<file path="config.mk">
export PLATFORM = ihp-sg13g2
export DESIGN_NAME = tictactoe_game
export DESIGN_NICKNAME = d
export VERILOG_FILES = /design/src/rtl/tictactoe_game.sv
export SDC_FILE = /design/constraint.sdc
export NUM_CORES = 1
export LEC_CHECK = 0
export ABC_CLOCK_PERIOD_IN_PS = 2000
export BUFFER_PORTS_ARGS = -buffer_cell sg13g2_buf_2
export CORE_AREA = 30 30 124 127
export DETAILED_ROUTE_END_ITERATION = 7
export DIE_AREA = 0 0 154 157
export PLACE_DENSITY = 0.59
export SYNTH_ARGS = -nofsm -noshare
export SYNTH_HDL_FRONTEND = slang
export SYNTH_SLANG_ARGS = --single-unit
</file>
<file path="constraint.sdc">
create_clock -name clk -period 2 [get_ports clk]
set_input_delay 0.3 -clock clk [delete_from_list [all_inputs] [get_ports clk]]
set_output_delay 0.3 -clock clk [all_outputs]
set_load 0.01 [all_outputs]
</file>
<file path="src/rtl/tictactoe_game.sv">
// N x N tic-tac-toe engine: registered board, X-first turn tracking, move validation
// and a one-cycle win/draw evaluation after each accepted move.
module tictactoe_game #(
    parameter int N = 3,
    localparam int IDXW = $clog2(N*N),
    localparam int CNTW = $clog2(N*N+1)
) (
    input  logic              clk,
    input  logic              rst,
    input  logic              new_game,
    input  logic              move_valid,
    input  logic [IDXW-1:0]   move_idx,
    output logic              move_ready,
    output logic              move_err,
    output logic [N*N-1:0]    board_x,
    output logic [N*N-1:0]    board_o,
    output logic              turn_o,
    output logic [CNTW-1:0]   move_count,
    output logic              win_x,
    output logic              win_o,
    output logic              draw,
    output logic              game_over
);

    localparam int CELLS = N * N;

    // Handshake: a move is taken on a rising edge where move_valid && move_ready;
    // the source holds move_valid/move_idx until then. Requests while not ready are
    // ignored in CHECK and answered with a move_err pulse in OVER.
    typedef enum logic [1:0] {
        PLAY  = 2'd0,
        CHECK = 2'd1,
        OVER  = 2'd2
    } state_t;

    state_t state;

    logic in_range;
    logic occupied;
    logic legal;
    logic line_x;
    logic line_o;

    function automatic logic has_line(input logic [CELLS-1:0] b);
        logic found;
        logic row_ok;
        logic col_ok;
        logic diag_ok;
        logic anti_ok;
        found   = 1'b0;
        diag_ok = 1'b1;
        anti_ok = 1'b1;
        for (int r = 0; r < N; r++) begin
            row_ok = 1'b1;
            col_ok = 1'b1;
            for (int c = 0; c < N; c++) begin
                row_ok = row_ok & b[r*N + c];
                col_ok = col_ok & b[c*N + r];
            end
            found   = found | row_ok | col_ok;
            diag_ok = diag_ok & b[r*N + r];
            anti_ok = anti_ok & b[r*N + (N-1-r)];
        end
        return found | diag_ok | anti_ok;
    endfunction

    always_comb begin
        in_range = (int'(move_idx) < CELLS);
        occupied = 1'b0;
        if (in_range) begin
            occupied = board_x[move_idx] | board_o[move_idx];
        end
        legal  = in_range & ~occupied;
        line_x = has_line(board_x);
        line_o = has_line(board_o);
    end

    always_ff @(posedge clk or posedge rst) begin
        if (rst) begin
            state      <= PLAY;
            move_ready <= 1'b1;
            move_err   <= 1'b0;
            board_x    <= '0;
            board_o    <= '0;
            turn_o     <= 1'b0;
            move_count <= '0;
            win_x      <= 1'b0;
            win_o      <= 1'b0;
            draw       <= 1'b0;
            game_over  <= 1'b0;
        end else begin
            move_err <= 1'b0;
            if (new_game) begin
                state      <= PLAY;
                move_ready <= 1'b1;
                board_x    <= '0;
                board_o    <= '0;
                turn_o     <= 1'b0;
                move_count <= '0;
                win_x      <= 1'b0;
                win_o      <= 1'b0;
                draw       <= 1'b0;
                game_over  <= 1'b0;
            end else begin
                case (state)
                    PLAY: begin
                        if (move_valid) begin
                            if (legal) begin
                                if (turn_o) begin
                                    board_o[move_idx] <= 1'b1;
                                end else begin
                                    board_x[move_idx] <= 1'b1;
                                end
                                move_count <= move_count + CNTW'(1);
                                turn_o     <= ~turn_o;
                                move_ready <= 1'b0;
                                state      <= CHECK;
                            end else begin
                                move_err <= 1'b1;
                            end
                        end
                    end
                    CHECK: begin
                        // Only the mover can complete a line, so at most one win flag rises.
                        win_x <= line_x;
                        win_o <= line_o;
                        draw  <= (move_count == CNTW'(CELLS)) & ~line_x & ~line_o;
                        if (line_x | line_o | (move_count == CNTW'(CELLS))) begin
                            game_over  <= 1'b1;
                            move_ready <= 1'b0;
                            state      <= OVER;
                        end else begin
                            move_ready <= 1'b1;
                            state      <= PLAY;
                        end
                    end
                    OVER: begin
                        if (move_valid) begin
                            move_err <= 1'b1;
                        end
                    end
                    default: begin
                        move_ready <= 1'b1;
                        state      <= PLAY;
                    end
                endcase
            end
        end
    end

endmodule

</file>
* Word level (Yosys, flattened, before mapping) *
Cells that the tools add are included.

storage, ports and cells
  flip-flop bits (word level) = 31
  bits in latches = 0
  RAM bits = 0
  ROM bits = 0
  output and inout bits = 29
  logic and storage cells = 142
  memories kept = 0

cells by class
  add/subtract/negate cells = 1
  $mul = 0
  divide/modulo/power cells = 0
  $lt $le $gt $ge = 3
  equality and inequality tests = 7
  shift-type cells = 0
  multiplexer cells = 49
  bitwise logic cells = 58
  reductions and logical operators = 13

operators with widths
  cell                                                                number
  2-to-1 mux 9 bit                                                    10
  AND 1 bit                                                           35
  2-to-1 mux 1 bit                                                    25
  OR 9 bit                                                            2
  OR 1 bit                                                            17
  2-to-1 mux 4 bit                                                    4
  nonzero test 2 bit                                                  6
  binary-select mux 1 bit (select 4 bit)                              2
  2-to-1 mux 2 bit                                                    4
  AND reduction 4 bit                                                 2
  != test 3 bit (second input constant)                               2
  one-hot mux 2 bit (3 select lines)                                  1
  AND reduction 3 bit                                                 2
  < comparator 4 x 5 -> 1 bit (second input constant)                 1
  adder 4 x 1 -> 4 bit (second input constant)                        1
  demux 1 bit (select 4 bit)                                          1
  equality test 4 bit (second input constant)                         1
  greater-or-equal comparator 4 x 1 -> 1 bit (second input constant)  1
  < comparator 4 bit (second input constant)                          1
  != test 2 bit (second input constant)                               2
  NOT 1 bit                                                           4
  one-hot mux 1 bit (3 select lines)                                  1
  equality test 2 x 1 -> 1 bit (second input constant)                1
  equality test 2 bit (second input constant)                         1
  4 further kinds                                                     4

* Logic depth before layout (Yosys ltp) *
Gate-level depths: netlist (run 1).

  word-level depth = 14
  gate-level depth with buffers = 9
  mapped depth without buffers = 6

* Worst setup path before layout (run 1) *
No wires, ideal clock.

  kind = input to register
  from = in move_idx[1]
  to = reg board_o[0]
  library setup time = 0.129 ns
  data arrival time = 1.137 ns
  required time = 1.871 ns
  setup slack = 0.734 ns
  cell stages on the path = 9
  path buffers = 3
  cells stage by stage = buf_16 > nor3_2 > a21oi_1 > nor2_1 > and4_1 > buf_8 > buf_16 > nand4_1 > o21ai_1

between the ends
  word-level cells in the longest chain between the ends = 10
  elaborated cells on any way between the ends = 22

ends and longest elaborated chain
  item                                                                                                             RTL line  source
  start, declared                                                                                                  12        input logic [IDXW-1:0] move_idx,
  < comparator 4 x 5 -> 1 bit (not written as such) or greater-or-equal comparator 4 x 1 -> 1 bit (tied branches)  110       board_o[move_idx] <= 1'b1;
  logical AND 1 bit (not written as such)                                                                          110
  2-to-1 mux 1 bit (not written as such)                                                                           110
  demux 1 bit (select 4 bit)                                                                                       110
  OR 9 bit (no source line)                                                                                        --
  2-to-1 mux 9 bit                                                                                                 109       if (turn_o) begin
  2-to-1 mux 9 bit                                                                                                 108       if (legal) begin
  2-to-1 mux 9 bit                                                                                                 107       if (move_valid) begin
  2-to-1 mux 9 bit                                                                                                 105       case (state)
  2-to-1 mux 9 bit                                                                                                 93        if (new_game) begin
  end signal, assigned                                                                                             84        board_o <= '0;
  end signal, assigned                                                                                             97        board_o <= '0;
  end signal, assigned by index                                                                                    110
  end, declared                                                                                                    16        output logic [N*N-1:0] board_o,

Parallel ways exist; a longest one is shown, timed or not. The select of a mux whose other input is x is not followed.
A chain may end at the register's enable or synchronous reset.

* Final worst setup path (run 1) *
  from = in move_idx[1]
  to = reg move_count[3]

between the ends
  word-level cells in the longest chain between the ends = 8
  elaborated cells on any way between the ends = 11

ends and longest elaborated chain
  item                                      RTL line  source
  binary-select mux 1 bit (select 4 bit)    71        occupied = board_x[move_idx] | board_o[move_idx];
  2-to-1 mux 1 bit (not written as such)    71
  OR 1 bit                                  71
  2-to-1 mux 1 bit                          70        if (in_range) begin
  NOT 1 bit                                 73        legal = in_range & ~occupied;
  AND 1 bit (*)                             73
  nonzero test 2 bit (no source line) (*)   --
  AND reduction 3 bit (no source line) (*)  --
  end signal, assigned                      114       move_count <= move_count + CNTW'(1);
  end, declared                             18        output logic [CNTW-1:0] move_count,

Mark *: on every way between the ends. The rest lies on a longest branch, timed or not. The select of a mux whose other input is x is not followed.

==> results of run 1 <==
-- cell usage in the layout (no fill, tap or decap) --
| master | count |
|---|---|
| nand2_1 | 5 |
| and2_1 | 1 |
| a21o_1 | 1 |
| buf_1 | 19 |
| o21ai_1 | 5 |
| a22oi_1 | 9 |
| a221oi_1 | 1 |
| and4_1 | 1 |
| nor4_1 | 2 |
| mux2_1 | 6 |
| a21oi_1 | 23 |
| nand4_1 | 10 |
| nor2_1 | 32 |
| nand3_1 | 10 |
| buf_4 | 9 |
| nand2b_1 | 10 |
| or3_1 | 1 |
| dfrbpq_1 | 31 |
| nor2b_2 | 1 |
| buf_2 | 36 |
| inv_1 | 22 |
| nor3_1 | 6 |
| nor3_2 | 1 |
| or2_1 | 4 |
| nor2b_1 | 8 |
-- synth_stat cells, types with 2 or more instances --
library cell  count
o21ai_1           5
or2_1             4
a22oi_1           9
buf_8             2
a21oi_1          23
nor3_1            6
nor2_1           32
buf_16            2
nand2_1           5
nand3_1          10
dfrbpq_1         31
mux2_1            6
inv_1            21
nor4_1            2
nand2b_1         10
buf_1             4
nand4_1          10
nor2b_1           8
-- cell families after synthesis --
family | after synthesis | synth area share [%]
AOI/OAI and AO/OA | 39 | 12.2
buffers and inverters | 30 | 9.35
DFF | 31 | 48.9
muxes | 6 | 3.51
and+or+nand+nor | 92 | 26.1
-- worst max path at each step --
stage                                to   startpoint  slack, ns  cells after the start
after CTS                 move_count[3]  move_idx[1]       0.57                      9
after global routing         board_x[8]   board_o[7]       0.44                      7
after global placement    move_count[3]  move_idx[1]       0.39                      9
final                     move_count[3]  move_idx[1]       0.54                      9
after floorplan              board_o[0]  move_idx[1]       0.73                      9
after detailed placement     move_ready  move_idx[1]       0.34                     10
-- per-layer routing --
metal / track usage, % / vias up / wire (um) / share of wire, %
Metal5: 0 / - / 0 / 0
Metal4: 0 / 0 / 52 / 0.76
Metal3: 6.44 / 11 / 3150 / 46
Metal2: 9.91 / 703 / 3590 / 53
Metal1: - / 813 / - / -
-- state kept, by name, summed over array words and instances (netlist names) --
register and count:
win_o 1, turn_o 1, game_over 1, move_count 4, draw 1, move_ready 1
win_x 1, board_x 9, move_err 1, board_o 9, state 2
-- worst reg2reg max path: cells and delay by family, from the launching register on --
family                 cells  stage delay [ns]
DFF                        1             0.22
muxes                      1             0.16
AOI/OAI and AO/OA          2             0.18
buffers and inverters      1             0.20
and+or+nand+nor            3             0.53
-- through the flow --
stage / std cells / power (mW)
after detailed placement: 244 / 0.970
final: 254 / 1.27
after CTS: 254 / 1.28
after global placement: 244 / 0.969
after floorplan: 198 / 0.948
after global routing: 254 / 1.32
-- power breakdown --
group	total [mW]	internal, mW	switching (mW)
combinational	0.0955	0.0384	0.0570
sequential	0.864	0.855	0.00854
clock	0.310	0.166	0.144
-- final cells by class --
cell class / instances / area, um^2 / share of cell area, %
Clock buffer: 9 / 131 / 3.70
Clock inverter: 1 / 5.44 / 0.154
Inverter: 21 / 114 / 3.24
Multi-Input combinational cell: 137 / 1300 / 36.7
Sequential cell: 31 / 1520 / 43.0
Timing Repair Buffer: 55 / 464 / 13.2
==> qor.csv, run 1 <==
stage;metric;value;unit
outcome;outcome;finished clean;
synth;ys_types;26;
synth;synthFlopType;dfrbpq_1;
clock_network;clock_latency;0.22;ns
synth;yosysTopAreaCellShare;48.9;%
placement;placed_area;3390;um^2
floorplanning;start_util;35.1;%
min_path;hold_path_depth;3;
timing;layout_setup_ws;0.540;ns
placement;dpl_worst_slack;0.343;ns
global_routing;antenna_found_initial;0;
min_path;worstHoldPathType;in -> reg;
worst_setup_path;cp.required;2.11;ns
floorplanning;io_pins;37;
worst_setup_path;r2r_slack;0.59;ns
placement;io_buffer_count;36;
timing;worst_pin_slew;0.216;ns
clock_network;cts_hold_buf;0;
min_path;hold_path.startpoint;move_valid;
timing;max_freq;0.685;GHz
final_layout;fillers;595;
timing;tns;0;ns
routing;drc_errors;0;
clock_network;ctsHtreeMaxLevel;3;
synth;synth_seq_area_share;48.9;%
flow_run;drv_cap;0;
worst_setup_path;critPathKind;in -> reg;
synth;synthCells;198;
final_layout;final_area;3530;um^2
routing;first_pass_iters;4;
timing;min_period;1.46;ns
placement;gp_congestion;0.499;
pwr;power_density;359;nW/um^2
timing;min_period_over_period;73.0;%
clock_network;clockBufferDepth;2;
routing;vias;1527;
final_layout;fin_nets;263;
worst_setup_path;crit_fanout;8;
worst_setup_path;crit_top_cell;buf_1;
floorplanning;die_y;157;um
global_routing;grt_max_degree;9;
worst_setup_path;r2r_end;move_count[3];
worst_setup_path;path_buf_inv;3;
global_routing;grt_pass1_vias;1554;
worst_setup_path;slowest_stage;and4_1;
worst_setup_path;cp-start-kind;input pin;
final_layout;synthToLayoutAreaGrowth;13.7;%
clock_network;clk_pin_slew;0.04;ns
placement;hpwl;5440;um
timing;finalHoldViolCount;0;
pwr;p_leak;338;nW
clock_network;clock_sinks;31;
synth;ys_ff_latch;31;
clock_network;post-cts-setup-buffer-count;0;
timing;skew;0.00626;ns
synth;yosysTopAreaCell;dfrbpq_1;
floorplanning;die_area;24200;um^2
timing;setup_violations;0;
timing;holdWs;0.268;ns
synth;yosys_warnings;1;
routing;via_per_inst;6.01;
final_layout;insertedDiodeCount;0;
routing;drt_iter0_markers;74;
timing;drv_fanout;0;
worst_setup_path;worstSetupEndpointType;flip-flop;
clock_network;cts_resized;0;
synth;syn_area;3110;um^2
routing;finalWirelength;6800;um
routing;final_antenna_net_count;0;
floorplanning;n_tap_cell;0;
synth;synthTopCellsByArea;dfrbpq_1, nor2_1, a21oi_1;
clock_network;cts-root-buf;buf_4;
floorplanning;die_w;154;um
final_layout;final_util;39.9;%
min_path;hold_path_end;move_err;
floorplanning;core;8850;um^2
global_routing;grt-ovfl-total;0;
clock_network;cts_tree;built;
clock_network;cts_buffers;9;
timing;rsz0062_at_grt;false;
synth;synth_nets;206;
worst_setup_path;reg2regPathDepth;7;
worst_setup_path;reg2reg_from;board_o[7];
worst_setup_path;critical-path-max-stage-delay;0.26;ns
final_layout;post_route_cells_drive_above_1_share;18.5;%
routing;wire_per_inst;26.8;um
floorplanning;rows;25;
global_routing;grt_usage;3.98;%
worst_setup_path;crit_chain;buf_2 -> buf_1 -> nor2_1 -> a22oi_1 -> o21ai_1 -> and4_1 -> buf_1 -> nand4_1 -> mux2_1;
timing;drv_slew;0;
worst_setup_path;cp_data_arrival_time;1.57;ns
timing;relSlewSlack;91.4;%
pwr;vdd_drop_max;1710;uV
worst_setup_path;cp_top_family;simple AND/OR/NAND/NOR gates;
global_routing;grt_pass1_wl;10400;um
synth;avgSynthCellArea;15.7;um^2
No activity file was read; power rests on OpenSTA's default activity.
==> inputs of run 2 (changes only) <==
ABC_CLOCK_PERIOD_IN_PS = 1440   (was 2000)
clock period = 1.44 ns   (was 2 ns; I/O delays follow)
==> run 2 against run 1 <==
Power grew 39%. Highest routed layer unchanged. Via count shrank 0.79%. Sequential cell count is the same. Combinational power grew 45%. Clock skew shrank 0.0026 ns.
==> qor.csv, run 2 (synthesis results as in run 1) <==
stage;metric;value;unit;change
routing;drt_iter0_markers;101;;+36%
final_layout;multi_input_area;1300;um^2;unchanged
final_layout;regArea;1520;um^2;unchanged
final_layout;largestRegisters;board_o: 9 flops, board_x: 9 flops, move_count: 4 flops;;
pwr;netSwitchingFraction;16.6;%;+0.049 points
routing;wire_per_inst;27.2;um;+1.7%
floorplanning;die_w;154;um;unchanged
timing;relSlewSlack;90.4;%;-0.97 points
final_layout;fin_nets;263;;unchanged
timing;max_freq;0.818;GHz;
placement;io_buffer_count;36;;unchanged
floorplanning;core;8850;um^2;unchanged
routing;drc_errors;0;;unchanged
pwr;intPower;1.48;mW;+39%
pwr;p_leak;340;nW;+0.64%
timing;drv_fanout;0;;unchanged
clock_network;post-cts-setup-buffer-count;0;;unchanged
final_layout;post_route_cells_drive_above_1_share;20.1;%;+1.6 points
pwr;p_sw;0.293;mW;+40%
timing;skew;0.00365;ns;-0.00261 ns
global_routing;grt_usage;4.04;%;+0.062 points
final_layout;insertedDiodeCount;0;;unchanged
worst_setup_path;critPathKind;reg -> reg;;
timing;layout_setup_ws;0.217;ns;-0.322 ns
placement;dpl_worst_slack;0.0662;ns;-0.277 ns
clock_network;clock_latency;0.22;ns;about the same
clock_network;cts_resized;0;;unchanged
worst_setup_path;crit_fanout;7;;-1
clock_network;clockBufferDepth;2;;unchanged
routing;final_antenna_net_count;0;;unchanged
pwr;seq_power_share;67.8;%;-0.3 points
clock_network;cts_hold_buf;0;;unchanged
pwr;pwr-share-comb;7.8;%;+0.3 points
timing;min_period_over_period;84.9;%;
clock_network;clk_pin_slew;0.04;ns;about the same
clock_network;ctsHtreeMaxLevel;3;;unchanged
clock_network;clock_sinks;31;;unchanged
pwr;p_clk_share;24.4;%;about the same
global_routing;grt_pass1_wl;10500;um;+1.0%
worst_setup_path;cp_data_arrival_time;1.32;ns;-0.25 ns
final_layout;synthToLayoutAreaGrowth;14.5;%;
outcome;outcome;finished clean;;
routing;first_pass_iters;4;;unchanged
timing;setup_violations;0;;unchanged
routing;vias;1515;;-0.79%
final_layout;layout_commonest_cell;buf_2;;
timing;rsz0062_at_grt;false;;
routing;via_per_inst;5.96;;-0.79%
placement;hpwl;5570;um;+2.5%
final_layout;final_area;3560;um^2;+0.77%
pwr;power_density;497;nW/um^2;+38%
floorplanning;rows;25;;unchanged
worst_setup_path;worstSetupEndpointType;flip-flop;;
min_path;worstHoldPathType;in -> reg;;
global_routing;grt-ovfl-total;0;;unchanged
timing;worst_pin_slew;0.240;ns;+0.0244 ns
placement;gp_congestion;0.503;;+0.70%
final_layout;layout_common_cells;buf_2, nor2_1, dfrbpq_1;;
global_routing;antenna_found_initial;0;;unchanged
timing;finalHoldViolCount;0;;unchanged
timing;drv_slew;0;;unchanged
placement;placed_area;3420;um^2;+0.80%
worst_setup_path;cp-start-kind;flip-flop;;
floorplanning;n_tap_cell;0;;unchanged
final_layout;fillers;580;;-2.5%
timing;min_period;1.22;ns;
floorplanning;io_pins;37;;unchanged
clock_network;cts_tree;built;;
pwr;vdd_drop_max;2880;uV;+68%
routing;finalWirelength;6910;um;+1.7%
timing;tns;0;ns;unchanged
clock_network;cts_buffers;9;;unchanged
worst_setup_path;cp.required;1.53;ns;-0.58 ns
global_routing;grt_max_degree;9;;unchanged
floorplanning;die_y;157;um;unchanged
global_routing;grt_pass1_vias;1580;;+1.7%
floorplanning;start_util;35.1;%;unchanged
floorplanning;die_area;24200;um^2;unchanged
flow_run;drv_cap;0;;unchanged
clock_network;cts-root-buf;buf_4;;
## run 2: area by class of cell
cell class / count / area share, %
Clock buffer: 9 / 3.67
Sequential cell: 31 / 42.7
Clock inverter: 1 / 0.153
Timing Repair Buffer: 55 / 13.8
Inverter: 21 / 3.21
Multi-Input combinational cell: 137 / 36.5
## run 2: power groups by stage
stage | clock, mW | combinational (mW) | sequential (mW)
finish | 0.431 | 0.138 | 1.20
CTS | 0.444 | 0.141 | 1.20
global route | 0.485 | 0.154 | 1.20
detailed placement | 0 | 0.141 | 1.21
global placement | 0 | 0.139 | 1.21
floorplan | 0 | 0.104 | 1.21
## run 2: per-stage QoR
stage | power, mW | hold slack [ns] | utilization [%] | std cells
after floorplan | 1.32 | 0.288 | - | 198
after CTS | 1.78 | 0.177 | 40.2 | 254
after global placement | 1.35 | 0.284 | 38.7 | 244
after detailed placement | 1.35 | 0.287 | 38.7 | 244
final | 1.77 | 0.184 | 40.2 | 254
after global routing | 1.84 | 0.172 | 40.2 | 254
## run 2: path summary, 6_finish.rpt
path | slack (ns) | to | cells past startpoint | start
worst min-delay path | 0.18 | move_err | 3 | move_valid
worst min register to register | 0.29 | game_over | 2 | game_over
min in group asynchronous | 0.35 | board_x[8] | 2 | rst
worst max register to register | 0.22 | board_x[1] | 8 | board_x[7]
max in group asynchronous | 0.78 | move_count[1] | 3 | rst
worst max-delay path | 0.22 | board_x[1] | 8 | board_x[7]
## run 2: worst max-delay path: stages, from the launching register on
cell,delay [ns]
dfrbpq_1,0.22
nor2_1,0.08
a22oi_1,0.09
o21ai_1,0.10
and4_1,0.19
buf_2,0.13
buf_2,0.12
nand3_1,0.08
a21oi_1,0.09
## run 2: per-layer routing
layer / track usage (%) / wire length (um)
Metal5: 0 / 0
Metal4: 0.134 / 159
Metal3: 6.32 / 3100
Metal2: 10.2 / 3650
==> inputs of run 3 (changes only) <==
ABC_CLOCK_PERIOD_IN_PS = 1100   (was 1440)
PLACE_DENSITY = 0.61   (was 0.59)
clock period = 1.1 ns   (was 1.44 ns; I/O delays follow)
==> run 3 against run 2 <==
The flow now finishes with violations (negative setup slack). Die area did not move. Clock-buffer cell count rose by 6. Sequential power rose by 31%. Setup slack got worse by 0.29 ns. First-iteration DRC count fell by 9.9%. Final cell count rose by 20%. Register-to-register slack got worse by 0.29 ns. Via count rose by 10%. Hold slack got worse by 0.057 ns. Critical endpoint is now move_ready. Largest power group unchanged.
==> qor.csv, run 3 (synthesis results as in run 1) <==
stage;metric;value;unit;change
final_layout;post_route_cells_drive_above_1_share;25.3;%;+5.3 points
routing;final_antenna_net_count;0;;unchanged
routing;drt-metal2-wl;3970;um;+8.6%
pwr;netSwitchingFraction;17.1;%;+0.50 points
routing;metal4_wirelength;106;um;-33%
placement;gp_congestion;0.493;;-2.0%
global_routing;antenna_found_initial;0;;unchanged
floorplanning;die_w;154;um;unchanged
final_layout;layout_common_cells;buf_2, buf_1, nor2_1;;
final_layout;layout_commonest_cell;buf_2;;
worst_setup_path;reg2regPathDepth;8;;unchanged
worst_setup_path;critPathKind;reg -> reg;;
floorplanning;start_util;35.1;%;unchanged
timing;worst_pin_slew;0.227;ns;-0.0136 ns
global_routing;grt-ovfl-total;0;;unchanged
final_layout;fillers;575;;-0.86%
timing;setup_violations;24;;+24
timing;holdWs;0.127;ns;-0.0572 ns
timing;layout_setup_ws;-0.0693;ns;-0.287 ns
pwr;intPower;2.01;mW;+36%
floorplanning;io_pins;37;;unchanged
timing;rsz0062_at_grt;true;;
placement;io_buffer_count;36;;unchanged
timing;min_period_over_period;106;%;+21 points
clock_network;cts_hold_buf;0;;unchanged
min_path;hold_path_depth;2;;-1
pwr;seq_power_share;64.5;%;-3.3 points
global_routing;grt_max_degree;9;;unchanged
global_routing;grt_pass1_vias;1725;;+9.2%
routing;vias;1666;;+10%
clock_network;clock_latency;0.23;ns;about the same
outcome;failed_checks;negative setup slack;;
pwr;p_sw;0.414;mW;+41%
timing;finalHoldViolCount;0;;unchanged
clock_network;ctsHtreeMaxLevel;3;;unchanged
timing;max_freq;0.855;GHz;+4.6%
placement;hpwl;5950;um;+6.8%
final_layout;fin_nets;307;;+17%
routing;wire_per_inst;24.0;um;-12%
timing;drv_slew;0;;unchanged
clock_network;clockBufferDepth;2;;unchanged
worst_setup_path;crit_fanout;6;;-1
pwr;power.total;2.43;mW;+37%
worst_setup_path;worstSetupEndpointType;flip-flop;;
clock_network;cts_tree;built;;
global_routing;grt_pass1_wl;11200;um;+6.6%
floorplanning;n_tap_cell;0;;unchanged
clock_network;clk_pin_slew;0.04;ns;about the same
outcome;outcome;complete, but fails checks;;
floorplanning;die_area;24200;um^2;unchanged
routing;topRoutingLayerUsed;Metal4;;
final_layout;final_util;45.1;%;+4.8 points
pwr;power_density;609;nW/um^2;+22%
pwr;p_clk_share;26.7;%;+2.3 points
clock_network;cts-root-buf;buf_4;;
global_routing;grt_usage;4.31;%;+0.27 points
routing;finalWirelength;7310;um;+5.7%
routing;first_pass_iters;4;;unchanged
routing;drc_errors;0;;unchanged
min_path;worstHoldPathType;in -> reg;;
routing;via_per_inst;5.48;;-8.1%
worst_setup_path;cp-start-kind;flip-flop;;
flow_run;drv_cap;0;;unchanged
pwr;pwr-share-comb;8.7;%;+0.9 points
final_layout;synthToLayoutAreaGrowth;28.3;%;
routing;dr_wl_metal3;3240;um;+4.3%
final_layout;insertedDiodeCount;0;;unchanged
routing;drt_iter0_markers;91;;-9.9%
final_layout;largestRegisters;board_o: 9 flops, board_x: 9 flops, move_count: 4 flops;;
timing;drv_fanout;0;;unchanged
clock_network;cts_buffers;9;;unchanged
floorplanning;rows;25;;unchanged
timing;relSlewSlack;91.0;%;+0.54 points
timing;min_period;1.17;ns;-0.0534 ns
pwr;vdd_drop_max;3740;uV;+30%
worst_setup_path;cp.required;1.21;ns;-0.32 ns
pwr;p_leak;317;nW;-6.7%
clock_network;clock_sinks;31;;unchanged
timing;skew;0.00519;ns;+0.00155 ns
timing;tns;-0.852;ns;-0.852 ns
floorplanning;core;8850;um^2;unchanged
floorplanning;die_y;157;um;unchanged
worst_setup_path;cp_data_arrival_time;1.28;ns;-0.04 ns
run 3: cell types whose count changed in the layout (fill, tap and decap cells not counted), sizes merged:
| cell | change |
|---|---|
| buf | +50 |
run 3: final timing paths:
check                            from          to  slack [ns]
setup / recovery           board_x[7]  move_ready       -0.07
hold / removal               new_game    move_err        0.13
setup reg to reg           board_x[7]  move_ready       -0.07
hold reg to reg             game_over   game_over        0.29
max in group asynchronous         rst  board_x[0]        0.55
min in group asynchronous         rst  board_x[8]        0.27
run 3: final cells by class:
type | count | area (um^2) | share of cell area, %
flip-flops and latches | 31 | 1530 | 38.3
clock buffers | 15 | 174 | 4.37
inverters | 21 | 114 | 2.87
repair buffers | 99 | 840 | 21.1
clock inverters | 1 | 5.44 | 0.137
multi-input cells | 137 | 1330 | 33.3
run 3: through the flow:
step / setup slack [ns] / instances / instance area [um^2]
after CTS: -0.0646 / 303 / 3950
after global placement: -0.200 / 284 / 3720
after global routing: -0.143 / 304 / 3990
after floorplan: 0.00312 / 198 / 3110
after detailed placement: -0.206 / 284 / 3720
final: -0.0693 / 304 / 3990
run 3: worst max-delay path: stages (launching register included):
cell and delay (ns):
dfrbpq_2 0.19, nor2_2 0.07, a22oi_1 0.07, o21ai_1 0.11
and4_2 0.23, buf_1 0.09, buf_1 0.10, a21oi_2 0.07
mux2_1 0.13
run 3: what timing repair did:
item / in CTS / in global routing
endpoints found under the setup margin: 28 / 29
pin swaps: 9 / 8
setup buffers: 4 / 1
gates resized for setup: 7 / 11
gates cloned: 0 / 0
run 3: per-layer routing:
layer   track usage (%)  vias to the layer above
Metal5                0                        -
Metal4                0                        0
Metal3             6.67                       32
Metal2             11.2                      725
Metal1                -                      909
run 3: power groups by stage:
| stage | combinational (mW) | clock [mW] | sequential, mW |
|---|---|---|---|
| after floorplan | 0.136 | 0 | 1.59 |
| after global placement | 0.203 | 0 | 1.58 |
| after detailed placement | 0.205 | 0 | 1.58 |
| after CTS | 0.213 | 0.662 | 1.57 |
| after global routing | 0.236 | 0.714 | 1.57 |
| final | 0.212 | 0.649 | 1.57 |
